<file path="src/rtl/chacha_pkg.sv">
// Shared types and helpers for the ChaCha20 streaming datapath.
// Word i of a keystream block occupies bits [32i+31:32i].
package chacha_pkg;

  localparam int WORDS_PER_BLOCK = 16;
  localparam int WORD_W          = 32;
  localparam int BLK_W           = WORDS_PER_BLOCK * WORD_W;

  typedef enum logic [2:0] {
    ST_IDLE,
    ST_REQ,
    ST_WAIT,
    ST_STREAM,
    ST_FLUSH
  } state_t;

  function automatic logic [WORD_W-1:0] ks_word(input logic [BLK_W-1:0] blk,
                                                input logic [3:0]       idx);
    return blk[{idx, 5'd0} +: WORD_W];
  endfunction

endpackage

</file>
<file path="src/rtl/chacha_stream_decrypt.sv">
// Streaming ChaCha20 decryptor: XORs a ciphertext word stream with keystream
// blocks fetched one at a time from an external block function.
//
// state     | meaning
// ST_IDLE   | no message; waiting for msg_start
// ST_REQ    | presenting ctr, waiting for block function idle to pulse ks_start
// ST_WAIT   | waiting for the keystream block
// ST_STREAM | decrypting up to 16 words from ks_buf
// ST_FLUSH  | counter space exhausted; discarding words until s_last
module chacha_stream_decrypt
  import chacha_pkg::*;
#(
  parameter int BLOCK_COUNT_WIDTH = 32,
  parameter int WIDTH             = 32,
  parameter int BLOCK_WIDTH       = 512
) (
  input  logic                         clk,
  input  logic                         reset,
  input  logic                         msg_start,
  input  logic [BLOCK_COUNT_WIDTH-1:0] init_count,
  input  logic                         s_valid,
  output logic                         s_ready,
  input  logic [WIDTH-1:0]             s_data,
  input  logic [WIDTH/8-1:0]           s_keep,
  input  logic                         s_last,
  output logic                         m_valid,
  input  logic                         m_ready,
  output logic [WIDTH-1:0]             m_data,
  output logic [WIDTH/8-1:0]           m_keep,
  output logic                         m_last,
  output logic                         ks_start,
  output logic [BLOCK_COUNT_WIDTH-1:0] ks_block_count,
  input  logic                         ks_ready,
  input  logic                         ks_valid,
  input  logic [BLOCK_WIDTH-1:0]       ks_data,
  output logic                         busy,
  output logic                         err_ctr_ovf
);

  localparam int KEEP_W = WIDTH / 8;

  state_t                         state, state_nx;
  logic [BLOCK_COUNT_WIDTH-1:0]   ctr;
  logic [3:0]                     widx;
  logic [BLOCK_WIDTH-1:0]         ks_buf;
  logic [WIDTH-1:0]               byte_mask;
  logic [WIDTH-1:0]               plain;
  logic                           blk_end;
  logic                           ctr_max;
  logic                           stream_accept;

  assign blk_end        = (widx == 4'(WORDS_PER_BLOCK - 1));
  assign ctr_max        = &ctr;
  assign stream_accept  = (state == ST_STREAM) && s_valid && s_ready;
  assign ks_block_count = ctr;
  assign busy           = (state != ST_IDLE) || m_valid;

  always_comb begin
    byte_mask = '0;
    for (int i = 0; i < KEEP_W; i++) byte_mask[8*i +: 8] = {8{s_keep[i]}};
  end

  assign plain = (s_data ^ ks_word(ks_buf, widx)) & byte_mask;

  always_ff @(posedge clk) begin
    if (reset) state <= ST_IDLE;
    else       state <= state_nx;
  end

  always_comb begin
    state_nx = state;
    s_ready  = 1'b0;
    ks_start = 1'b0;
    case (state)
      ST_IDLE:   if (msg_start) state_nx = ST_REQ;
      ST_REQ: begin
        if (ks_ready) begin
          ks_start = 1'b1;
          state_nx = ST_WAIT;
        end
      end
      ST_WAIT:   if (ks_valid) state_nx = ST_STREAM;
      ST_STREAM: begin
        s_ready = !m_valid || m_ready;
        if (s_valid && s_ready) begin
          if (s_last)       state_nx = ST_IDLE;
          else if (blk_end) state_nx = ctr_max ? ST_FLUSH : ST_REQ;
        end
      end
      ST_FLUSH: begin
        s_ready = 1'b1;
        if (s_valid && s_last) state_nx = ST_IDLE;
      end
      default:   state_nx = ST_IDLE;
    endcase
  end

  always_ff @(posedge clk) begin
    if (reset) begin
      ctr         <= '0;
      widx        <= '0;
      ks_buf      <= '0;
      m_valid     <= 1'b0;
      m_data      <= '0;
      m_keep      <= '0;
      m_last      <= 1'b0;
      err_ctr_ovf <= 1'b0;
    end else begin
      if (state == ST_IDLE && msg_start) begin
        ctr         <= init_count;
        err_ctr_ovf <= 1'b0;
      end
      if (state == ST_WAIT && ks_valid) begin
        ks_buf <= ks_data;
        widx   <= '0;
      end
      if (m_valid && m_ready) m_valid <= 1'b0;
      if (stream_accept) begin
        m_valid <= 1'b1;
        m_data  <= plain;
        m_keep  <= s_keep;
        m_last  <= s_last;
        // the all-ones block is the last legal one; never wrap
        if (!s_last && blk_end) begin
          if (ctr_max) err_ctr_ovf <= 1'b1;
          else         ctr         <= ctr + BLOCK_COUNT_WIDTH'(1);
        end else if (!s_last) begin
          widx <= widx + 4'd1;
        end
      end
    end
  end

endmodule

</file>
<file path="config.mk">
export PLATFORM = asap7
export DESIGN_NAME = chacha_stream_decrypt
export DESIGN_NICKNAME = d
export VERILOG_FILES = /design/src/rtl/chacha_pkg.sv /design/src/rtl/chacha_stream_decrypt.sv
export SDC_FILE = /design/constraint.sdc
export NUM_CORES = 1
export LEC_CHECK = 0
export BUFFER_PORTS_ARGS = -buffer_cell BUFx4_ASAP7_75t_R
export CAP_MARGIN = 20
export CORE_MARGIN = 1
export CORE_UTILIZATION = 35
export CORNER = TC
export CTS_BUF_LIST = BUFx4_ASAP7_75t_R BUFx8_ASAP7_75t_R BUFx16f_ASAP7_75t_R
export CTS_CLUSTER_DIAMETER = 40
export DETAILED_ROUTE_END_ITERATION = 12
export GPL_ROUTABILITY_DRIVEN = 0
export PLACE_DENSITY = 0.58
export SYNTH_ARGS = -nofsm -noshare
export SYNTH_HDL_FRONTEND = slang
export SYNTH_SLANG_ARGS = --single-unit
</file>
<file path="constraint.sdc">
# times in ps, capacitances in fF
create_clock -name clk -period 420 [get_ports clk]
set_input_delay 21 -clock clk [delete_from_list [all_inputs] [get_ports clk]]
set_output_delay 21 -clock clk [all_outputs]
set_load 2 [all_outputs]
</file>
# Word level (Yosys, flattened, before mapping)
# Index checks and enable logic that the tools add are counted.
[totals] register_bits=590 inputBits=588 output_inout_bits=74
[op_classes] add_sub_neg=2 n_eq_ne=11 shift=1 mux=26 bitwise=2 n_reduce_logical=17
[op_table] operator="indexed part select 512 x 10 -> 32 bit" count=1
[op_table] operator="2-to-1 mux 32 bit" count=4
[op_table] operator="adder 32 x 1 -> 32 bit (second input constant)" count=1
[op_table] operator="AND 32 bit" count=1
[op_table] operator="AND reduction 32 bit" count=1
[op_table] operator="XOR 32 bit" count=1
[op_table] operator="2-to-1 mux 3 bit" count=8
[op_table] operator="2-to-1 mux 4 bit" count=4
[op_table] operator="case mux 3 bit (5 select lines)" count=1
[op_table] operator="logical AND 1 bit" count=8
[op_table] operator="2-to-1 mux 1 bit" count=8
[op_table] operator="!= test 2 bit (second input constant)" count=4
[op_table] operator="== test 3 x 2 -> 1 bit (second input constant)" count=2
[op_table] operator="AND reduction 6 bit" count=1
[op_table] operator="adder 4 x 1 -> 4 bit (second input constant)" count=1
[op_table] operator="== test 4 bit (second input constant)" count=1
[op_table] operator="== test 3 x 1 -> 1 bit (second input constant)" count=1
[op_table] operator="== test 3 bit (second input constant)" count=1
[op_table] operator="logical NOT 3 bit" count=1
[op_table] operator="!= test 3 bit (second input constant)" count=1
[op_table] operator="nonzero test 3 bit" count=1
[op_table] operator="logical NOT 1 bit" count=2
[op_table] operator="logical OR 1 bit" count=2
[op_table] operator="!= test 2 x 1 -> 1 bit (second input constant)" count=1
[op_table] operator="2 further kinds" count=2

# Depth between registers and ports, before layout
# Gate-level depths: netlist of the first run.
[depth] word_depth=6 mapped_depth=9 ltp_nobuf=6

# Worst setup path before layout of the first run
# Ideal clock, no wire load.
[synth_path] kind="register to register" start="register ctr[1], in the netlist ks_block_count[1]" end="register ctr[3], in the netlist ks_block_count[3]" arrival_time_ps=318.2 required_ps=398.5 slack_ps=80.3 stages_incl_launch_ff=9 path_buffers=2 cell_sequence="DFFHQNx1 OR4x1 BUFx6f OR3x1 BUFx6f NOR3x1 NAND2x1 OA211x2 AOI21x1"
[synth_via] elab_chain_cells=4 elab_cells_between_ends=5 classes_between="add/sub (1); mux (3); reduce/logical (1)"
[synth_rtl] element="from (decl)" line="chacha_stream_decrypt.sv:43" rtl="logic [BLOCK_COUNT_WIDTH-1:0] ctr;"
[synth_rtl] element="from (signal assigned)" line="chacha_stream_decrypt.sv:110" rtl="ctr <= init_count;"
[synth_rtl] element="from (signal assigned)" line="chacha_stream_decrypt.sv:126" rtl="else ctr <= ctr + BLOCK_COUNT_WIDTH'(1);"
[synth_rtl] element="adder 32 x 1 -> 32 bit / AND reduction 32 bit (equally long branches)" line="chacha_stream_decrypt.sv:126, chacha_stream_decrypt.sv:53"
[synth_rtl] element="2-to-1 mux 32 bit *" line="chacha_stream_decrypt.sv:125" rtl="if (ctr_max) err_ctr_ovf <= 1'b1;"
[synth_rtl] element="2-to-1 mux 32 bit *" line="chacha_stream_decrypt.sv:124" rtl="if (!s_last && blk_end) begin"
[synth_rtl] element="2-to-1 mux 32 bit *" line="chacha_stream_decrypt.sv:118" rtl="if (stream_accept) begin"
# Every way passes the cells marked *; elsewhere a longest branch is shown, timed or not.
# A chain may end at the register's enable or synchronous reset.

# Final worst setup path of the first run
[layout_path] start="register widx[1]" end="register m_data[21]"
[layout_via] elab_chain_cells=3
[layout_rtl] element="from (decl)" line="chacha_stream_decrypt.sv:44" rtl="logic [3:0] widx;"
[layout_rtl] element="from (signal assigned)" line="chacha_stream_decrypt.sv:128" rtl="widx <= widx + 4'd1;"
[layout_rtl] element="indexed part select 512 x 10 -> 32 bit" line="chacha_pkg.sv:19" rtl="return blk[{idx, 5'd0} +: WORD_W];"
[layout_rtl] element="XOR 32 bit" line="chacha_stream_decrypt.sv:63" rtl="assign plain = (s_data ^ ks_word(ks_buf, widx)) & byte_mask;"
[layout_rtl] element="AND 32 bit" line="chacha_stream_decrypt.sv:63"
[layout_rtl] element="to (signal assigned)" line="chacha_stream_decrypt.sv:120" rtl="m_data <= plain;"
[layout_rtl] element="to (decl)" line="chacha_stream_decrypt.sv:28" rtl="output logic [WIDTH-1:0] m_data,"
# Every way passes these cells.

==> impl_metrics.csv, run 1 <==
group,metric,value,unit
outcome,status,"finished, violations left",
global_route,grt_max_degree,122,
worst_setup_path,slowest_delay,82,ps
layout,postLayoutCellArea,621,um^2
worst_setup_path,r2r_start,"widx[1]",
yosys,ys_ff_latch,590,
worst_setup_path,required,503,ps
route,ant_nets,0,
yosys,yosysUniqueCellTypes,38,
power,vdd_drop_max,3320,uV
placed_design,dp_hpwl,11.1,mm
global_route,grt.overflow.total,0,
worst_hold_path,worstHoldStart,"s_keep[0]",
job,cap_violations,0,
worst_setup_path,start_kind,"register",
layout,drive_gt1_frac,0.639,
worst_setup_path,cp-startpoint,"widx[1]",
yosys,synthesis.nets,3708,
route,firstDrtPassIters,4,
route,wirelength_m2,6.24,mm
route,routed_wl,15.5,mm
timing,min_period,416,ps
timing,fin_worst_skew,13.2,ps
yosys,yosysTopAreaCellShare,0.416,
worst_setup_path,crit_fanout,33,
timing,setup_tns,0,ps
yosys,synthesis.area,413,um^2
timing,setup_viol,0,
yosys,syn-mean-instance-area,0.132,um^2
timing,finalCritPeriodShare,0.991,
layout,fillCellCount,6022,
route,dr_total_vias,40983,
clock_tree,htree_levels,2,
clock_tree,numCtsBuffers,36,
worst_setup_path,cp_slowest_cell,"DFFHQNx3",
placed_design,placed_area,479,um^2
layout,nets,5939,
clock_tree,clk_latency,102,ps
worst_setup_path,worst_setup_path_end_kind,"register",
floorplanning,initial_core_util,0.354,
clock_tree,clock-root-buffer,"BUFx8",
timing,whs,-13.8,ps
floorplanning,row_count,126,
route,drc_errors,0,
worst_setup_path,crit_type,"reg2reg",
timing,rsz0062_at_grt,"false",
outcome,failed_checks,"negative hold slack",
worst_setup_path,cp_common_cell,"BUFx2",
clock_tree,clockBufferDepth,3,
clock_tree,cts_tree,"done",
route,wl_m4,1.79,mm
timing,relSlewSlack,0.219,
floorplanning,die_h,36.4,um
worst_setup_path,cp_top_family,"buffers and inverters",
yosys,synthArstFlopShare,0,
placed_design,port_buffers,661,
route,dr_wl_m3,6.90,mm
yosys,synth_warnings,1,
yosys,synth_cells,3120,
route,route.detailed.wl_per_inst,2.73,um
floorplanning,dieArea,1320,um^2
clock_tree,cts_setup_buffers,0,
power,p_per_area,6080,nW/um^2
clock_tree,cts.sink_count,590,
global_route,grt.total_usage,0.130,
yosys,yosysSeqAreaShare,0.416,
yosys,ys_top_cells_by_area,"DFFHQNx1, OA211x2, NAND2x1, BUFx2, AO21x1",
floorplanning,pin_count,662,
timing,worstMarginPinSlew,250,ps
timing,max_freq,2400,MHz
worst_setup_path,critical_path_buf_inv_count,4,
floorplanning,fp.dieW,36.4,um
layout,syn2layout_area_growth,50.1,%
worst_setup_path,critical_path_arrival,499,ps
worst_hold_path,hold_class,"in2reg",
clock_tree,path_clk_slew,17,ps
timing,slew_violations,0,
worst_setup_path,path_cells,"BUFx4 -> NOR2x1 -> BUFx3 -> AO33x2 -> OA21x2 -> OAI21x1 -> BUFx2 -> AO31x2 -> BUFx2",
power,p_leak,671,nW
route,drt-initial-drc-count,975,
yosys,synth_flop_cell,"DFFHQNx1",
timing,hold_viol_final,7,
yosys,yosys.area.top_type,"DFFHQNx1",
route,avgViaCountPerCell,7.20,
global_route,grt_pass1_wl,20.6,mm
floorplanning,coreArea,1170,um^2
global_route,grt_pass1_vias,32140,
layout,diodes,0,
power by group:
part,leakage [nW],internal [mW],switching [mW]
sequential,130,1.74,0.0431
combinational,519,0.433,0.239
clock,21.9,0.684,0.631
total,671,2.86,0.913
per-stage QoR:
stage	total power, mW	instances	util	setup WS (ps)
after global routing	3.85	5693	0.532	1.17
final	3.78	5693	0.532	3.73
after detailed placement	2.28	3886	0.410	42.5
after global placement	2.28	3886	0.410	45.2
after CTS	3.65	4743	0.473	16.9
after floorplan	2.06	3120	-	80.3
worst register-to-register path, stage by stage (launching register included):
cell	delay, ps
DFFHQNx3	82
BUFx4	61
NOR2x1	32
BUFx3	43
AO33x2	85
OA21x2	28
OAI21x1	12
BUFx2	21
AO31x2	20
BUFx2	17
layer usage:
layer / track usage / part of all wire / vias to the layer above
M7: 0 / 0 / -
M6: 0 / 0 / 0
M5: 0.0317 / 0.039 / 2
M4: 0.0548 / 0.12 / 451
M3: 0.236 / 0.44 / 2818
M2: 0.319 / 0.40 / 22237
M1: - / - / 15475
registers in the layout (all words and copies together), names as in the netlist:
register / flops
ks_buf: 512
ks_block_count: 32
m_data: 32
m_keep: 4
widx: 4
state: 3
err_ctr_ovf: 1
m_last: 1
m_valid: 1
Yosys cell counts, types with 2 or more instances:
cell type and number:
OA33x2 5, AO33x2 35, BUFx6f 4, AO221x1 2
AO32x1 34, BUFx3 3, AOI221x1 4, XNOR2x2 7
AOI22x1 32, OA211x2 611, XOR2x2 4, INVx1 161
BUFx2 282, OR3x1 51, OR5x1 6, OR4x2 2
NOR2x1 15, NOR3x1 2, AOI211x1 5, NAND2x1 736
AO222x2 4, OR4x1 21, AOI21x1 30, AND3x1 48
OR2x2 59, AO21x1 131, DFFHQNx1 590, AND4x1 4
AO31x2 7, AND2x2 91, OAI21x1 70, OA21x2 57
AND5x1 2
area by class of cell:
class | instances | area, um^2 | area share
inverter | 162 | 7.20 | 0.0116
tap | 316 | 9.21 | 0.0148
clock inverter | 10 | 1.33 | 0.00214
timing repair buffer | 2482 | 204 | 0.329
sequential | 590 | 172 | 0.277
multi-input combinational | 2079 | 213 | 0.343
clock buffer | 54 | 13.6 | 0.0219
cells by family after synthesis:
family                    Yosys count  share of synthesized area
DFF                               590                      0.416
buffers and inverters             451                     0.0690
and+or+nand+nor                  1039                      0.222
AOI/OAI and AO/OA                1029                      0.289
xor gates and xnor gates           11                    0.00427
path summary, 6_finish.rpt:
kind | to | depth (start not counted) | slack [ps]
max reg2reg | m_data[21] | 9 | 4
min | m_keep[0] | 3 | -14
min reg2reg | m_data[10] | 2 | 64
max | m_data[21] | 9 | 4
cell usage in the layout, fill, tap and decap left out, types with 3 or more instances in the layout:
master and n:
BUFx2 1743, NAND2x1 736, BUFx4 671, OA211x2 611
DFFHQNx1 588, INVx1 158, AO21x1 131, AND2x2 91
OAI21x1 70, OR2x2 59, OA21x2 57, OR3x1 51
AND3x1 48, BUFx3 40, AO33x2 35, AO32x1 34
BUFx16f 33, AOI22x1 32, BUFx6f 32, AOI21x1 30
OR4x1 20, NOR2x1 15, BUFx8 12, AO31x2 7
XNOR2x2 7, OR5x1 6, INVx2 5, OA33x2 5
AOI211x1 5, AND4x1 4, AO222x2 4, XOR2x2 4
AOI221x1 4, OR4x2 3, INVx5 3, BUFx10 3
what timing repair did:
action / 4_1_cts / 5_1_grt
endpoints found under the setup margin: 0 / 1
resized for setup: 0 / 1
hold endpoints to repair: 587 / 325
hold buffers: 793 / 950
(Power assumes the default switching activity.)
==> inputs of run 2 (changes only) <==
==> constraint.sdc (replaced) <==
# times in ps, capacitances in fF
create_clock -name clk -period 450 [get_ports clk]
set_input_delay 22.5 -clock clk [delete_from_list [all_inputs] [get_ports clk]]
set_output_delay 22.5 -clock clk [all_outputs]
set_load 2 [all_outputs]
==> run 2 against run 1 <==
- largest power group unchanged
- cell count fell by 0.14%
- the flow finishes with violations (negative setup slack)
- critical path type unchanged
- die area did not move
- total power shrank 5.8%
==> impl_metrics.csv, run 2 (synthesized netlist as in run 1, its figures left out) <==
group,metric,value,unit
floorplanning,dieArea,1320,um^2
layout,largest_register_ffs,512,
worst_setup_path,reg2reg_slack,-11,ps
clock_tree,numCtsBuffers,36,
timing,rsz0062_at_grt,"false",
floorplanning,pin_count,662,
clock_tree,clockBufferDepth,3,
global_route,grt_pass1_vias,32426,
worst_setup_path,crit_type,"reg2reg",
clock_tree,path_clk_slew,16,ps
floorplanning,die_h,36.4,um
layout,diodes,0,
outcome,failed_checks,"negative setup slack",
layout,syn2layout_area_growth,50.1,%
layout,nets,5930,
global_route,grt.overflow.total,0,
route,drc_errors,0,
power,p_per_area,5730,nW/um^2
power,p_int,2.70,mW
power,switching_share,0.240,
power,switching_power,0.855,mW
outcome,status,"finished, violations left",
route,routed_wl,15.3,mm
route,route.detailed.wl_per_inst,2.68,um
timing,setup_viol,32,
global_route,grt_pass1_wl,20.4,mm
worst_setup_path,worst_setup_path_end_kind,"register",
layout,layout.cells.most_common_list,"BUFx2, NAND2x1, BUFx4",
worst_setup_path,crit_fanout,121,
worst_setup_path,critical_path_arrival,544,ps
power,total_power,3.56,mW
placed_design,post-place-ws,64.7,ps
global_route,grt.total_usage,0.127,
power,vdd_drop_max,2970,uV
timing,hold_viol_final,0,
clock_tree,htree_levels,2,
floorplanning,initial_core_util,0.354,
clock_tree,clock-root-buffer,"BUFx8",
route,avgViaCountPerCell,7.11,
worst_setup_path,required,533,ps
worst_hold_path,hold_class,"in2reg",
layout,largest-register,"ks_buf",
timing,relSlewSlack,0.105,
job,cap_violations,0,
power,p_leak,669,nW
clock_tree,cts_tree,"done",
timing,finalCritPeriodShare,1.02,
power,pwr-share-clk,0.356,
layout,final_common_cell,"BUFx2",
worst_setup_path,r2r_start,"state[0]",
worst_setup_path,cp-startpoint,"state[0]",
route,ant_nets,0,
timing,max_freq,2170,MHz
floorplanning,fp.dieW,36.4,um
timing,slew_violations,0,
placed_design,dp_hpwl,10.7,mm
worst_setup_path,crit_path_end,"ks_buf[193]",
worst_setup_path,r2r-end,"ks_buf[193]",
timing,min_period,461,ps
floorplanning,coreArea,1170,um^2
route,drt-initial-drc-count,1081,
worst_setup_path,reg2regPathDepth,6,
power,seq_power_share,0.469,
timing,fin_worst_skew,12.9,ps
route,firstDrtPassIters,4,
timing,worstMarginPinSlew,287,ps
clock_tree,clk_latency,102,ps
clock_tree,cts.sink_count,590,
timing,setup_ws,-11.0,ps
clock_tree,ctsResizeCount,0,
worst_setup_path,start_kind,"register",
floorplanning,row_count,126,
layout,drive_gt1_frac,0.639,
route,dr_total_vias,40425,
placed_design,port_buffers,661,
power,combinationalPowerShare,0.175,
global_route,grt_max_degree,122,
-- run 2: cell count changes in the layout (fill, tap and decap cells not counted), sizes merged --
cell and delta:
INV +1, BUF -10, CKINVDC +1
-- run 2: worst max-delay path: stages (launching register included) --
cell      delay [ps]
DFFHQNx1          71
INVx1             31
OR4x2             93
BUFx24            56
NAND2x1           44
OA211x2           34
BUFx2             19
-- run 2: through the flow --
step | utilization | hold slack (ps) | instance area (um^2) | cells | TNS, ps
6_report | 0.532 | 5.61 | 620 | 5685 | -196
3_3_place_gp | 0.410 | 55.5 | 478 | 3882 | 0
4_1_cts | 0.473 | -45.4 | 551 | 4739 | 0
2_1_floorplan | - | 29.4 | 413 | 3120 | 0
5_1_grt | 0.532 | -1.59 | 620 | 5685 | 0
3_5_place_dp | 0.410 | 56.2 | 478 | 3882 | 0
-- run 2: power groups by stage --
stage                     registers [mW]  clock network, mW  logic [mW]
after CTS                           1.67               1.27       0.499
after global routing                1.67               1.32       0.647
after detailed placement            1.72                  0       0.400
after floorplan                     1.71                  0       0.212
after global placement              1.72                  0       0.400
final                               1.67               1.26       0.623
-- run 2: worst min-delay path by stage --
stage / to / start / depth (start not counted)
final: ks_block_count[5] / reset / 3
after global routing: ks_block_count[5] / reset / 3
after CTS: ks_buf[207] / ks_data[207] / 2
after detailed placement: ks_block_count[15] / init_count[15] / 3
after global placement: ks_block_count[15] / init_count[15] / 3
after floorplan: ks_block_count[15] / init_count[15] / 2
-- run 2: layer usage --
layer	vias up	global-route usage	wire (um)
M2	22010	0.309	6130
M7	-	0	0
M6	2	0	7
M1	15458	-	-
M5	6	0.0302	573
M3	2517	0.238	7010
M4	432	0.0477	1530
-- run 2: final cells by class --
type                    instances  area (um^2)
inverters                     162         7.20
repair buffers               2473          203
flip-flops and latches        590          172
fillers                      5929          546
clock buffers                  53         14.2
multi-input cells            2079          213
clock inverters                12         1.69
well taps                     316         9.21
-- run 2: what timing repair did --
item,in CTS,in global routing
hold endpoints to repair,587,325
setup buffers,0,0
hold buffers,792,946
